### src/rtl/enemy_pkg.sv
// Shared types and constants for the enemy sprite motion blocks.
package enemy_pkg;

    typedef enum logic [1:0] {
        DIR_UP    = 2'd0,
        DIR_RIGHT = 2'd1,
        DIR_DOWN  = 2'd2,
        DIR_LEFT  = 2'd3
    } dir_t;

    // Hit-edge codes delivered by the bitmap stage; anything above CORNER is a corner.
    localparam logic [3:0] EDGE_BOTTOM = 4'd0;
    localparam logic [3:0] EDGE_LEFT   = 4'd1;
    localparam logic [3:0] EDGE_RIGHT  = 4'd2;
    localparam logic [3:0] EDGE_TOP    = 4'd3;
    localparam logic [3:0] EDGE_CORNER = 4'd4;

    typedef enum logic [1:0] {
        S_IDLE  = 2'd0,
        S_MOVE  = 2'd1,
        S_PAUSE = 2'd2
    } state_t;

    // Result of one clamped position step; clamped/edge_code feed the hit latch.
    typedef struct packed {
        logic [10:0] x;
        logic [10:0] y;
        logic        clamped;
        logic [3:0]  edge_code;
    } step_t;

    function automatic dir_t reverse_dir(input dir_t d);
        return dir_t'(d + 2'd2);
    endfunction

endpackage

### src/rtl/enemy_lfsr.sv
// Free-running 8-bit Galois LFSR, polynomial x^8+x^6+x^5+x^4+1 (right-shift form).
module enemy_lfsr #(
    parameter logic [7:0] SEED = 8'hA5
) (
    input  logic       clk,
    input  logic       resetN,
    output logic [7:0] lfsr
);

    // Tap mask for the right-shifting form: bit (t-1) for each tap exponent t.
    localparam logic [7:0] TAPS = 8'hB8;

    // Advance one step every clock; a non-zero seed keeps it off the lock-up state.
    always_ff @(posedge clk or negedge resetN) begin
        if (!resetN) lfsr <= SEED;
        else         lfsr <= (lfsr >> 1) ^ (lfsr[0] ? TAPS : 8'h00);
    end

endmodule

### src/rtl/enemy_mover.sv
// Per-frame motion controller for one enemy sprite: wander, wall bounce, pause.
module enemy_mover
    import enemy_pkg::*;
#(
    parameter int         INIT_X       = 288,
    parameter int         INIT_Y       = 208,
    parameter int         SPEED        = 1,
    parameter int         X_MIN        = 32,
    parameter int         X_MAX        = 576,
    parameter int         Y_MIN        = 32,
    parameter int         Y_MAX        = 416,
    parameter int         PAUSE_FRAMES = 8,
    parameter int         TURN_FRAMES  = 64,
    parameter logic [7:0] LFSR_SEED    = 8'hA5
) (
    input  logic        clk,
    input  logic        resetN,
    input  logic        startOfFrame,
    input  logic        enable,
    input  logic        collision,
    input  logic [3:0]  HitEdgeCode,
    output logic [10:0] topLeftX,
    output logic [10:0] topLeftY,
    output logic [1:0]  direction,
    output logic        moving
);

    localparam logic [10:0] SPD   = 11'(SPEED);
    localparam logic [10:0] XMIN  = 11'(X_MIN);
    localparam logic [10:0] XMAX  = 11'(X_MAX);
    localparam logic [10:0] YMIN  = 11'(Y_MIN);
    localparam logic [10:0] YMAX  = 11'(Y_MAX);
    localparam int          TW    = $clog2(TURN_FRAMES + 1);
    localparam int          PW    = $clog2(PAUSE_FRAMES + 1);
    localparam logic [TW-1:0] TURN_RELOAD  = TW'(TURN_FRAMES - 1);
    localparam logic [PW-1:0] PAUSE_RELOAD = PW'(PAUSE_FRAMES - 1);

    state_t        state;
    dir_t          dir;
    logic [10:0]   pos_x;
    logic [10:0]   pos_y;
    logic          hit_pending;
    logic [3:0]    hit_edge;
    logic [TW-1:0] turn_cnt;
    logic [PW-1:0] pause_cnt;
    logic [7:0]    lfsr;
    logic [5:0]    unused_lfsr_hi;

    logic          hit_now;
    logic [3:0]    edge_now;
    dir_t          wander_dir;
    dir_t          next_dir;
    dir_t          step_dir;
    step_t         stp;

    enemy_lfsr #(.SEED(LFSR_SEED)) u_lfsr (
        .clk    (clk),
        .resetN (resetN),
        .lfsr   (lfsr)
    );

    // Only the two low bits pick a heading.
    assign unused_lfsr_hi = lfsr[7:2];

    // Heading that points away from the edge that was struck.
    function automatic dir_t away_from(input logic [3:0] code, input dir_t cur);
        case (code)
            EDGE_TOP:    return DIR_DOWN;
            EDGE_BOTTOM: return DIR_UP;
            EDGE_LEFT:   return DIR_RIGHT;
            EDGE_RIGHT:  return DIR_LEFT;
            default:     return reverse_dir(cur);
        endcase
    endfunction

    // One SPEED step in heading d, saturated to the legal box; reports which wall bit.
    // Decreasing moves compare before subtracting so the unsigned value never wraps.
    function automatic step_t take_step(input logic [10:0] x, input logic [10:0] y,
                                        input dir_t d);
        step_t r;
        r.x         = x;
        r.y         = y;
        r.clamped   = 1'b0;
        r.edge_code = EDGE_CORNER;
        case (d)
            DIR_UP: begin
                if (y < YMIN + SPD) begin
                    r.y = YMIN; r.clamped = 1'b1; r.edge_code = EDGE_TOP;
                end else r.y = y - SPD;
            end
            DIR_RIGHT: begin
                if (({1'b0, x} + {1'b0, SPD}) > {1'b0, XMAX}) begin
                    r.x = XMAX; r.clamped = 1'b1; r.edge_code = EDGE_RIGHT;
                end else r.x = x + SPD;
            end
            DIR_DOWN: begin
                if (({1'b0, y} + {1'b0, SPD}) > {1'b0, YMAX}) begin
                    r.y = YMAX; r.clamped = 1'b1; r.edge_code = EDGE_BOTTOM;
                end else r.y = y + SPD;
            end
            default: begin
                if (x < XMIN + SPD) begin
                    r.x = XMIN; r.clamped = 1'b1; r.edge_code = EDGE_LEFT;
                end else r.x = x - SPD;
            end
        endcase
        return r;
    endfunction

    // Frame decision: a same-cycle collision counts when nothing is latched yet.
    always_comb begin
        hit_now    = hit_pending | collision;
        edge_now   = hit_pending ? hit_edge : HitEdgeCode;
        wander_dir = dir_t'(lfsr[1:0]);
        if (wander_dir == dir) wander_dir = dir_t'(dir + 2'd1);
        if (hit_now) begin
            next_dir = away_from(edge_now, dir);
            step_dir = reverse_dir(dir);
        end else begin
            next_dir = (turn_cnt == '0) ? wander_dir : dir;
            step_dir = next_dir;
        end
        stp = take_step(pos_x, pos_y, step_dir);
    end

    // Motion FSM plus hit latch; everything advances only on an enabled frame strobe.
    always_ff @(posedge clk or negedge resetN) begin
        if (!resetN) begin
            state       <= S_IDLE;
            dir         <= DIR_UP;
            moving      <= 1'b0;
            pos_x       <= 11'(INIT_X);
            pos_y       <= 11'(INIT_Y);
            hit_pending <= 1'b0;
            hit_edge    <= EDGE_BOTTOM;
            turn_cnt    <= TURN_RELOAD;
            pause_cnt   <= '0;
        end else if (startOfFrame && enable) begin
            hit_pending <= 1'b0;
            case (state)
                S_IDLE: begin
                    state    <= S_MOVE;
                    moving   <= 1'b1;
                    dir      <= dir_t'(lfsr[1:0]);
                    turn_cnt <= TURN_RELOAD;
                end
                S_MOVE: begin
                    pos_x <= stp.x;
                    pos_y <= stp.y;
                    dir   <= next_dir;
                    // A saturated step behaves like a wall hit seen next frame.
                    if (stp.clamped) begin
                        hit_pending <= 1'b1;
                        hit_edge    <= stp.edge_code;
                    end
                    if (hit_now) begin
                        state     <= S_PAUSE;
                        moving    <= 1'b0;
                        pause_cnt <= PAUSE_RELOAD;
                    end else if (turn_cnt == '0) begin
                        turn_cnt <= TURN_RELOAD;
                    end else begin
                        turn_cnt <= turn_cnt - 1'b1;
                    end
                end
                S_PAUSE: begin
                    if (pause_cnt == '0) begin
                        state    <= S_MOVE;
                        moving   <= 1'b1;
                        turn_cnt <= TURN_RELOAD;
                    end else begin
                        pause_cnt <= pause_cnt - 1'b1;
                    end
                end
                default: begin
                    state  <= S_IDLE;
                    moving <= 1'b0;
                end
            endcase
        end else if (collision && !hit_pending) begin
            hit_pending <= 1'b1;
            hit_edge    <= HitEdgeCode;
        end
    end

    assign topLeftX  = pos_x;
    assign topLeftY  = pos_y;
    assign direction = dir;

endmodule

### config.mk
export PLATFORM = asap7
export DESIGN_NAME = enemy_mover
export DESIGN_NICKNAME = d
export VERILOG_FILES = /design/src/rtl/enemy_pkg.sv /design/src/rtl/enemy_lfsr.sv /design/src/rtl/enemy_mover.sv
export SDC_FILE = /design/constraint.sdc
export NUM_CORES = 1
export LEC_CHECK = 0
export BUFFER_PORTS_ARGS = -buffer_cell BUFx2_ASAP7_75t_R
export CAP_MARGIN = 5
export CORE_UTILIZATION = 55
export CORNER = WC
export CTS_CLUSTER_DIAMETER = 30
export DETAILED_ROUTE_END_ITERATION = 12
export HOLD_SLACK_MARGIN = 10.0
export PLACE_DENSITY = 0.72
export SKIP_LAST_GASP = 1
export SLEW_MARGIN = 20
export SYNTH_ARGS = -nofsm -noshare
export SYNTH_HDL_FRONTEND = slang
export SYNTH_SLANG_ARGS = --single-unit
### constraint.sdc
# times in ps, capacitances in fF
create_clock -name clk -period 805 [get_ports clk]
set_clock_uncertainty 5 [all_clocks]
set_input_delay 80.5 -clock clk [delete_from_list [all_inputs] [get_ports clk]]
set_output_delay 80.5 -clock clk [all_outputs]
set_load 2 [all_outputs]
==> out/metrics.csv, run 1 <==
metric,value,unit
leakage,567,nW
kind of critical path,reg2reg,
Critical Path RT,865,ps
Final Util,62.8,%
later-pin clock latency in the skew report,88,ps
XOR/XNOR share of the synthesized area,4.14,%
# IOs,34,
core footprint,90.3,um^2
"most used cell, CP",AO21x1,
"CP delay by family, top",compound AO/OA/AOI/OAI gates,
Residual DRC,0,
"Cell Chain, Critical Path",AND4x2 -> AND2x2 -> AO21x2 -> AO21x1 -> AO21x1 -> AND3x1 -> AO211x2 -> AO22x2,
Unique masters post-synth,45,
Synth top area share,37.4,%
HPWL Detailed,686,um
Iter 0 DRT Violations,126,
Tot Pwr,284,uW
Net Sw Frac,45.0,%
post-CTS resize count,0,
final hold viol count,0,
DIE AREA,135,um^2
top area cells in the synthesized netlist,"DFFASRHQNx1, AND3x1, AO21x1",
largest family of logic cells by synthesized area,compound AO/OA/AOI/OAI gates,
Simple-Gate Fraction of Synth Area,24.2,%
initial cell density of the core,56.1,%
Netlist Area Pre-Place,50.7,um^2
leading area contributor after synthesis,DFFASRHQNx1,
sequential area share after synthesis,37.4,%
slowest cell delay on critical path,133,ps
Die Span Y,11.6,um
clock buffer depth,2,
Levels on crit path,8,
PD cells,5000,nW/um^2
slowest cell on the critical path,DFFASRHQNx1,
vias in the first global route,3427,
Final Routed Wirelength,948,um
Seq pwr share,37.2,%
fraction of layout cells with a size suffix above 1,27.6,%
remaining antenna violation count,0,
Post-Syn Area per Cell,0.132,um^2
Layout area overhead,11.9,%
Layout Cells excl Fill,534,
PortBufs,33,
DRT Pass-1 Iters,4,
HP Class,in2async,
Peak VDD IR,1680,uV
Seq cells post-synth,50,
placed cells,523,
Crit Reg-Reg Startpoint,turn_cnt[1],
adder-cell share of the synthesized area,0,%
TritonCTS clock tree,done,
maxcap violations,0,
pins over their slew limit,0,
Mapped Cells,385,
Ant. Diodes,0,
Tmin final,624,ps
WL/cell,1.78,um
Comb pwr share,53.6,%
global-route wire length before repair,1550,um
share of power burned in the clock network,9.1,%
Root Driver,BUFx2,
fin crit share,77.5,%
RSZ-0062 raised after global routing,false,
crit path from,turn_cnt[1],
sw power,128,uW
vias,3775,
r2r worst-path depth,8,
Die Wd,11.6,um
largest net degree at the start of global routing,28,
hold_buf cts,3,
Post-CTS Setup Bufs,0,
Critical Path Source Type,register,
Setup WS pre-CTS,199,ps
Compound-Gate Fraction of Synth Area,26.4,%
final setup violation count,0,
worst-margin pin slew,199,ps
WP buf/inv,0,
Syn. warnings,1,
Setup crit end kind,register,
post-route setup TNS,0,ps
Worst Path Max Fanout,10,
Avg Vias per Cell,7.07,
Power Internal,155,uW
worst setup margin,181,ps
CTS buffer count,5,
# nets final,472,
clock sinks,50,
GRT Resource Usage Total,8.54,%
Final GP Congestion,0.543,
# rows,35,
maximum clock frequency,1600,MHz
total gr overflow,0,
H-tree depth,2,
relative slew slack,37.9,%
Clock Pin Slew Worst Setup and Hold Paths,71,ps
Worst EP arrival,684,ps
run status,"complete, no violations",
-- Yosys cell counts, drive strengths merged --
library cell	instances
INV	57
DFFASRHQN	50
AND3	38
AO21	36
NAND2	22
OR3	19
AND2	18
OA21	16
BUF	15
AOI21	11
NOR2	11
AO221	10
AO32	10
OA211	10
OR2	10
OR4	8
XNOR2	8
AO22	7
OAI21	7
XOR2	5
AND4	3
AO211	2
AOI22	2
OAI22	2
AND5	1
AO33	1
AOI211	1
AOI221	1
NAND3	1
NOR3	1
OA22	1
TIEHI	1
-- worst min-delay path: stages --
cell and delay (ps):
BUFx2 19, BUFx2 23, BUFx3 42
-- power groups by stage --
stage | clock [mW] | combinational, mW | sequential, mW
floorplan | 0 | 0.140 | 0.0951
CTS | 0.0265 | 0.152 | 0.105
detailed placement | 0 | 0.152 | 0.106
global placement | 0 | 0.150 | 0.106
global route | 0.0283 | 0.160 | 0.108
finish | 0.0259 | 0.152 | 0.106
-- layout make-up --
type | count | area, um^2
multi-input combinational | 262 | 27.7
fill | 527 | 33.6
timing repair buffer | 37 | 2.71
tie | 50 | 2.19
inverter | 57 | 2.52
sequential | 50 | 19.0
tap | 70 | 2.04
clock inverter | 2 | 0.160
clock buffer | 6 | 0.437
-- final timing paths --
path	end	slack, ps
max	topLeftY[2]	181
min	turn_cnt[6]	20
max reg2reg	topLeftY[2]	181
min reg2reg	u_lfsr.lfsr[2]	60
max in group asynchronous	topLeftY[6]	570
min in group clk	hit_edge[1]	21
-- metal layers --
metal / global-route usage [%] / routed length, um
M7: 0 / 0
M2: 20.1 / 362
M4: 1.80 / 80
M3: 17.8 / 483
M6: 0 / 0
M5: 1.84 / 21
-- layout by cell type (no fill, tap or decap), types with 10 or more instances in the layout --
cell         instances
AND2x2              16
AND3x1              38
AO21x1              35
AO32x1              10
AOI21x1             11
BUFx2               42
DFFASRHQNx1         50
INVx1               55
NAND2x1             20
NOR2x1              10
OA211x2             10
OA21x2              16
OR2x2               10
OR3x1               19
TIEHIx1             50
-- flip-flops by register name (all words and copies together), names as in the netlist --
| register | count |
|---|---|
| hit_edge | 4 |
| topLeftY | 11 |
| u_lfsr.lfsr | 8 |
| direction | 2 |
| pause_cnt | 4 |
| hit_pending | 1 |
| topLeftX | 11 |
| state | 2 |
| turn_cnt | 7 |
-- cells by family (layout without fill, tap and decap cells) --
family	after synthesis	in the layout
compound gates	117	117
xor+xnor	13	13
buf+inv	72	102
flops	50	50
other cells	1	50
simple gates	132	132
-- stage by stage --
stage                     hold WS (ps)  instance area (um^2)
after floorplan                   32.7                  52.8
after global placement            63.2                  55.9
after detailed placement          63.5                  55.9
after CTS                         16.9                  56.7
after global routing              12.4                  56.7
final                             20.1                  56.7
Power figures use the tool's default switching activity.
==> run 2: changes to the inputs <==
- ABC_AREA: unset -> 1
- PLACE_DENSITY: 0.72 -> 0.75
- clock period: 805 -> 554 ps (I/O delays scaled with it)
==> run 2 against run 1 <==
First-iteration DRC count shrank 45%. Sequential cell count is the same. Clock-buffer cell count up 1. Register-to-register slack lost 160 ps. Die area up 5.8%. Global-route usage grew 0.13 points. Combinational power is 93% higher. Critical path type unchanged. Power grew 71%.
==> out/metrics.csv, run 2 <==
metric,value,unit,change
Unique masters post-synth,40,,-11%
# rows,36,,+2.9%
maxcap violations,0,,unchanged
PortBufs,33,,unchanged
Residual DRC,0,,unchanged
synth cell count leaders,"NAND2x1, INVx1, DFFASRHQNx1, NOR2x1, XOR2x2",,
top area cells in the synthesized netlist,"DFFASRHQNx1, NAND2x1, XOR2x2",,
relative slew slack,53.9,%,+16 points
Synth top area share,34.9,%,-2.5 points
most numerous cell in the Yosys netlist,NAND2x1,,
total gr overflow,0,,unchanged
run status,"complete, no violations",,
H-tree depth,2,,unchanged
internal reg-to-reg setup slack,17,ps,-164 ps
"most common cell after layout, fill and taps aside",NAND2x1,,
Syn. warnings,1,,unchanged
initial cell density of the core,56.5,%,+0.35 points
HP Class,in2reg,,
Async SR Flop Fraction,100,%,unchanged
Post-Syn Area per Cell,0.132,um^2,about the same
Seq cells post-synth,50,,unchanged
vias,3705,,-1.9%
Tmin final,537,ps,-87.1 ps
Worst EP arrival,590,ps,-94 ps
Die Span Y,11.9,um,+2.9%
Layout area overhead,14.5,%,
Ant. Diodes,0,,unchanged
leading area contributor after synthesis,DFFASRHQNx1,,
clock buffer depth,2,,unchanged
Die Wd,11.9,um,+2.9%
Final Routed Wirelength,941,um,-0.74%
most frequent cells in the layout,"NAND2x1, BUFx2, INVx1, DFFASRHQNx1, TIEHIx1",,
Iter 0 DRT Violations,69,,-45%
Final GP Congestion,0.568,,+4.6%
kind of critical path,reg2reg,,
WHS Endpoint,hit_edge[0],,
Final Util,64.7,%,+1.8 points
vias in the first global route,3525,,+2.9%
final setup violation count,0,,unchanged
pins over their slew limit,0,,unchanged
Synth Flop Type,DFFASRHQNx1,,
sequential area share after synthesis,34.9,%,-2.5 points
post-route setup TNS,0,ps,unchanged
clock sinks,50,,unchanged
core footprint,96.1,um^2,+6.3%
RSZ-0062 raised after global routing,false,,
global-route wire length before repair,1600,um,+2.8%
# nets final,520,,+10%
later-pin clock latency in the skew report,87,ps,about the same
PD cells,7820,nW/um^2,+56%
Crit Reg-Reg Startpoint,turn_cnt[0],,
worst-margin pin slew,147,ps,-51.4 ps
Critical Path RT,607,ps,-257 ps
Root Driver,BUFx2,,
TritonCTS clock tree,done,,
Avg Vias per Cell,6.34,,-10%
final hold viol count,0,,unchanged
post-CTS resize count,0,,unchanged
Setup crit end kind,register,,
reg2reg end,topLeftY[3],,
GRT Resource Usage Total,8.67,%,+0.13 points
Mapped Cells,412,,+7.0%
filler cell count in the final layout,527,,unchanged
DRT Pass-1 Iters,4,,unchanged
leakage,622,nW,+9.7%
remaining antenna violation count,0,,unchanged
WL/cell,1.61,um,-9.2%
Clock Pin Slew Worst Setup and Hold Paths,71,ps,about the same
hold path start,HitEdgeCode[0],,
r2r worst-path depth,9,,+1
hold depth,5,,
fin crit share,96.9,%,+19 points
maximum clock frequency,1860,MHz,+16%
HPWL Detailed,739,um,+7.7%
CTS buffer count,5,,unchanged
Peak VDD IR,2420,uV,+44%
# IOs,34,,unchanged
fraction of layout cells with a size suffix above 1,30.7,%,+3.1 points
Worst Path Max Fanout,16,,+6
largest net degree at the start of global routing,20,,-29%
DIE AREA,142,um^2,+5.8%
Critical Path Source Type,register,,
Netlist Area Pre-Place,54.3,um^2,+7.0%
==> run 2: repair_timing <==
item | in CTS | in global routing
endpoints found under the hold margin | 34 | 0
setup buffers | 0 | 2
endpoints found under the setup margin | 0 | 2
hold buffers | 8 | 0
==> run 2: worst max path at each step <==
stage,start,endpoint,slack (ps),cells after the start
floorplan,turn_cnt[0],topLeftY[1],41,10
global placement,turn_cnt[4],topLeftY[3],36,9
detailed placement,turn_cnt[4],topLeftY[3],26,9
CTS,turn_cnt[4],hit_edge[0],16,11
global route,turn_cnt[1],hit_edge[0],0.8,11
finish,turn_cnt[0],topLeftY[3],17,9
==> run 2: cell type report <==
cell class | count | area (um^2) | share of cell area [%]
clock inverters | 1 | 0.0729 | 0.117
multi-input cells | 287 | 31.0 | 49.9
flip-flops and latches | 50 | 19.0 | 30.5
well taps | 72 | 2.10 | 3.38
repair buffers | 52 | 3.89 | 6.27
clock buffers | 7 | 0.773 | 1.24
inverters | 65 | 3.16 | 5.09
tie cells | 50 | 2.19 | 3.52
==> run 2: cell families (layout without fill, tap and decap cells) <==
kind of cell    after synthesis  after routing  synth area share, %
flops                        50             50                 34.9
xor+xnor                     28             28                 8.30
other cells                   1             50               0.0806
simple gates                155            155                 27.3
compound gates              104            104                 21.5
buf+inv                      74            125                 7.90
==> run 2: worst max-delay path, cell delays in order (launching register included) <==
cell	delay [ps]
DFFASRHQNx1	125
NAND2x2	38
NOR2x2	31
NAND2x2	34
AOI21x1	22
AOI21x1	64
AND3x4	87
INVx2	33
OA21x2	43
OAI22x1	20
==> run 2: metal layers <==
| metal | track usage [%] | vias to the layer above | wire length [um] |
|---|---|---|---|
| M7 | 0 | - | 0 |
| M6 | 0 | 0 | 0 |
| M5 | 2.23 | 0 | 30 |
| M4 | 1.90 | 33 | 68 |
| M3 | 18.3 | 151 | 486 |
| M2 | 19.8 | 2059 | 355 |
| M1 | - | 1462 | - |
==> run 2: through the flow <==
stage               instance area [um^2]  total power [mW]  hold slack, ps  worst slack (ps)  instances
floorplan                           56.4             0.396            7.56              40.7        461
global placement                    60.5             0.437            64.6              36.0        566
detailed placement                  60.5             0.440            65.0              25.7        566
CTS                                 62.0             0.487            14.6              15.8        582
global route                        62.1             0.507            11.1             0.834        584
finish                              62.1             0.486            16.2              17.1        584
==> run 2: report_power, final <==
part / switching (mW) / internal [mW]
Sequential: 0.0311 / 0.114
Combinational: 0.164 / 0.130
Clock: 0.0267 / 0.0199
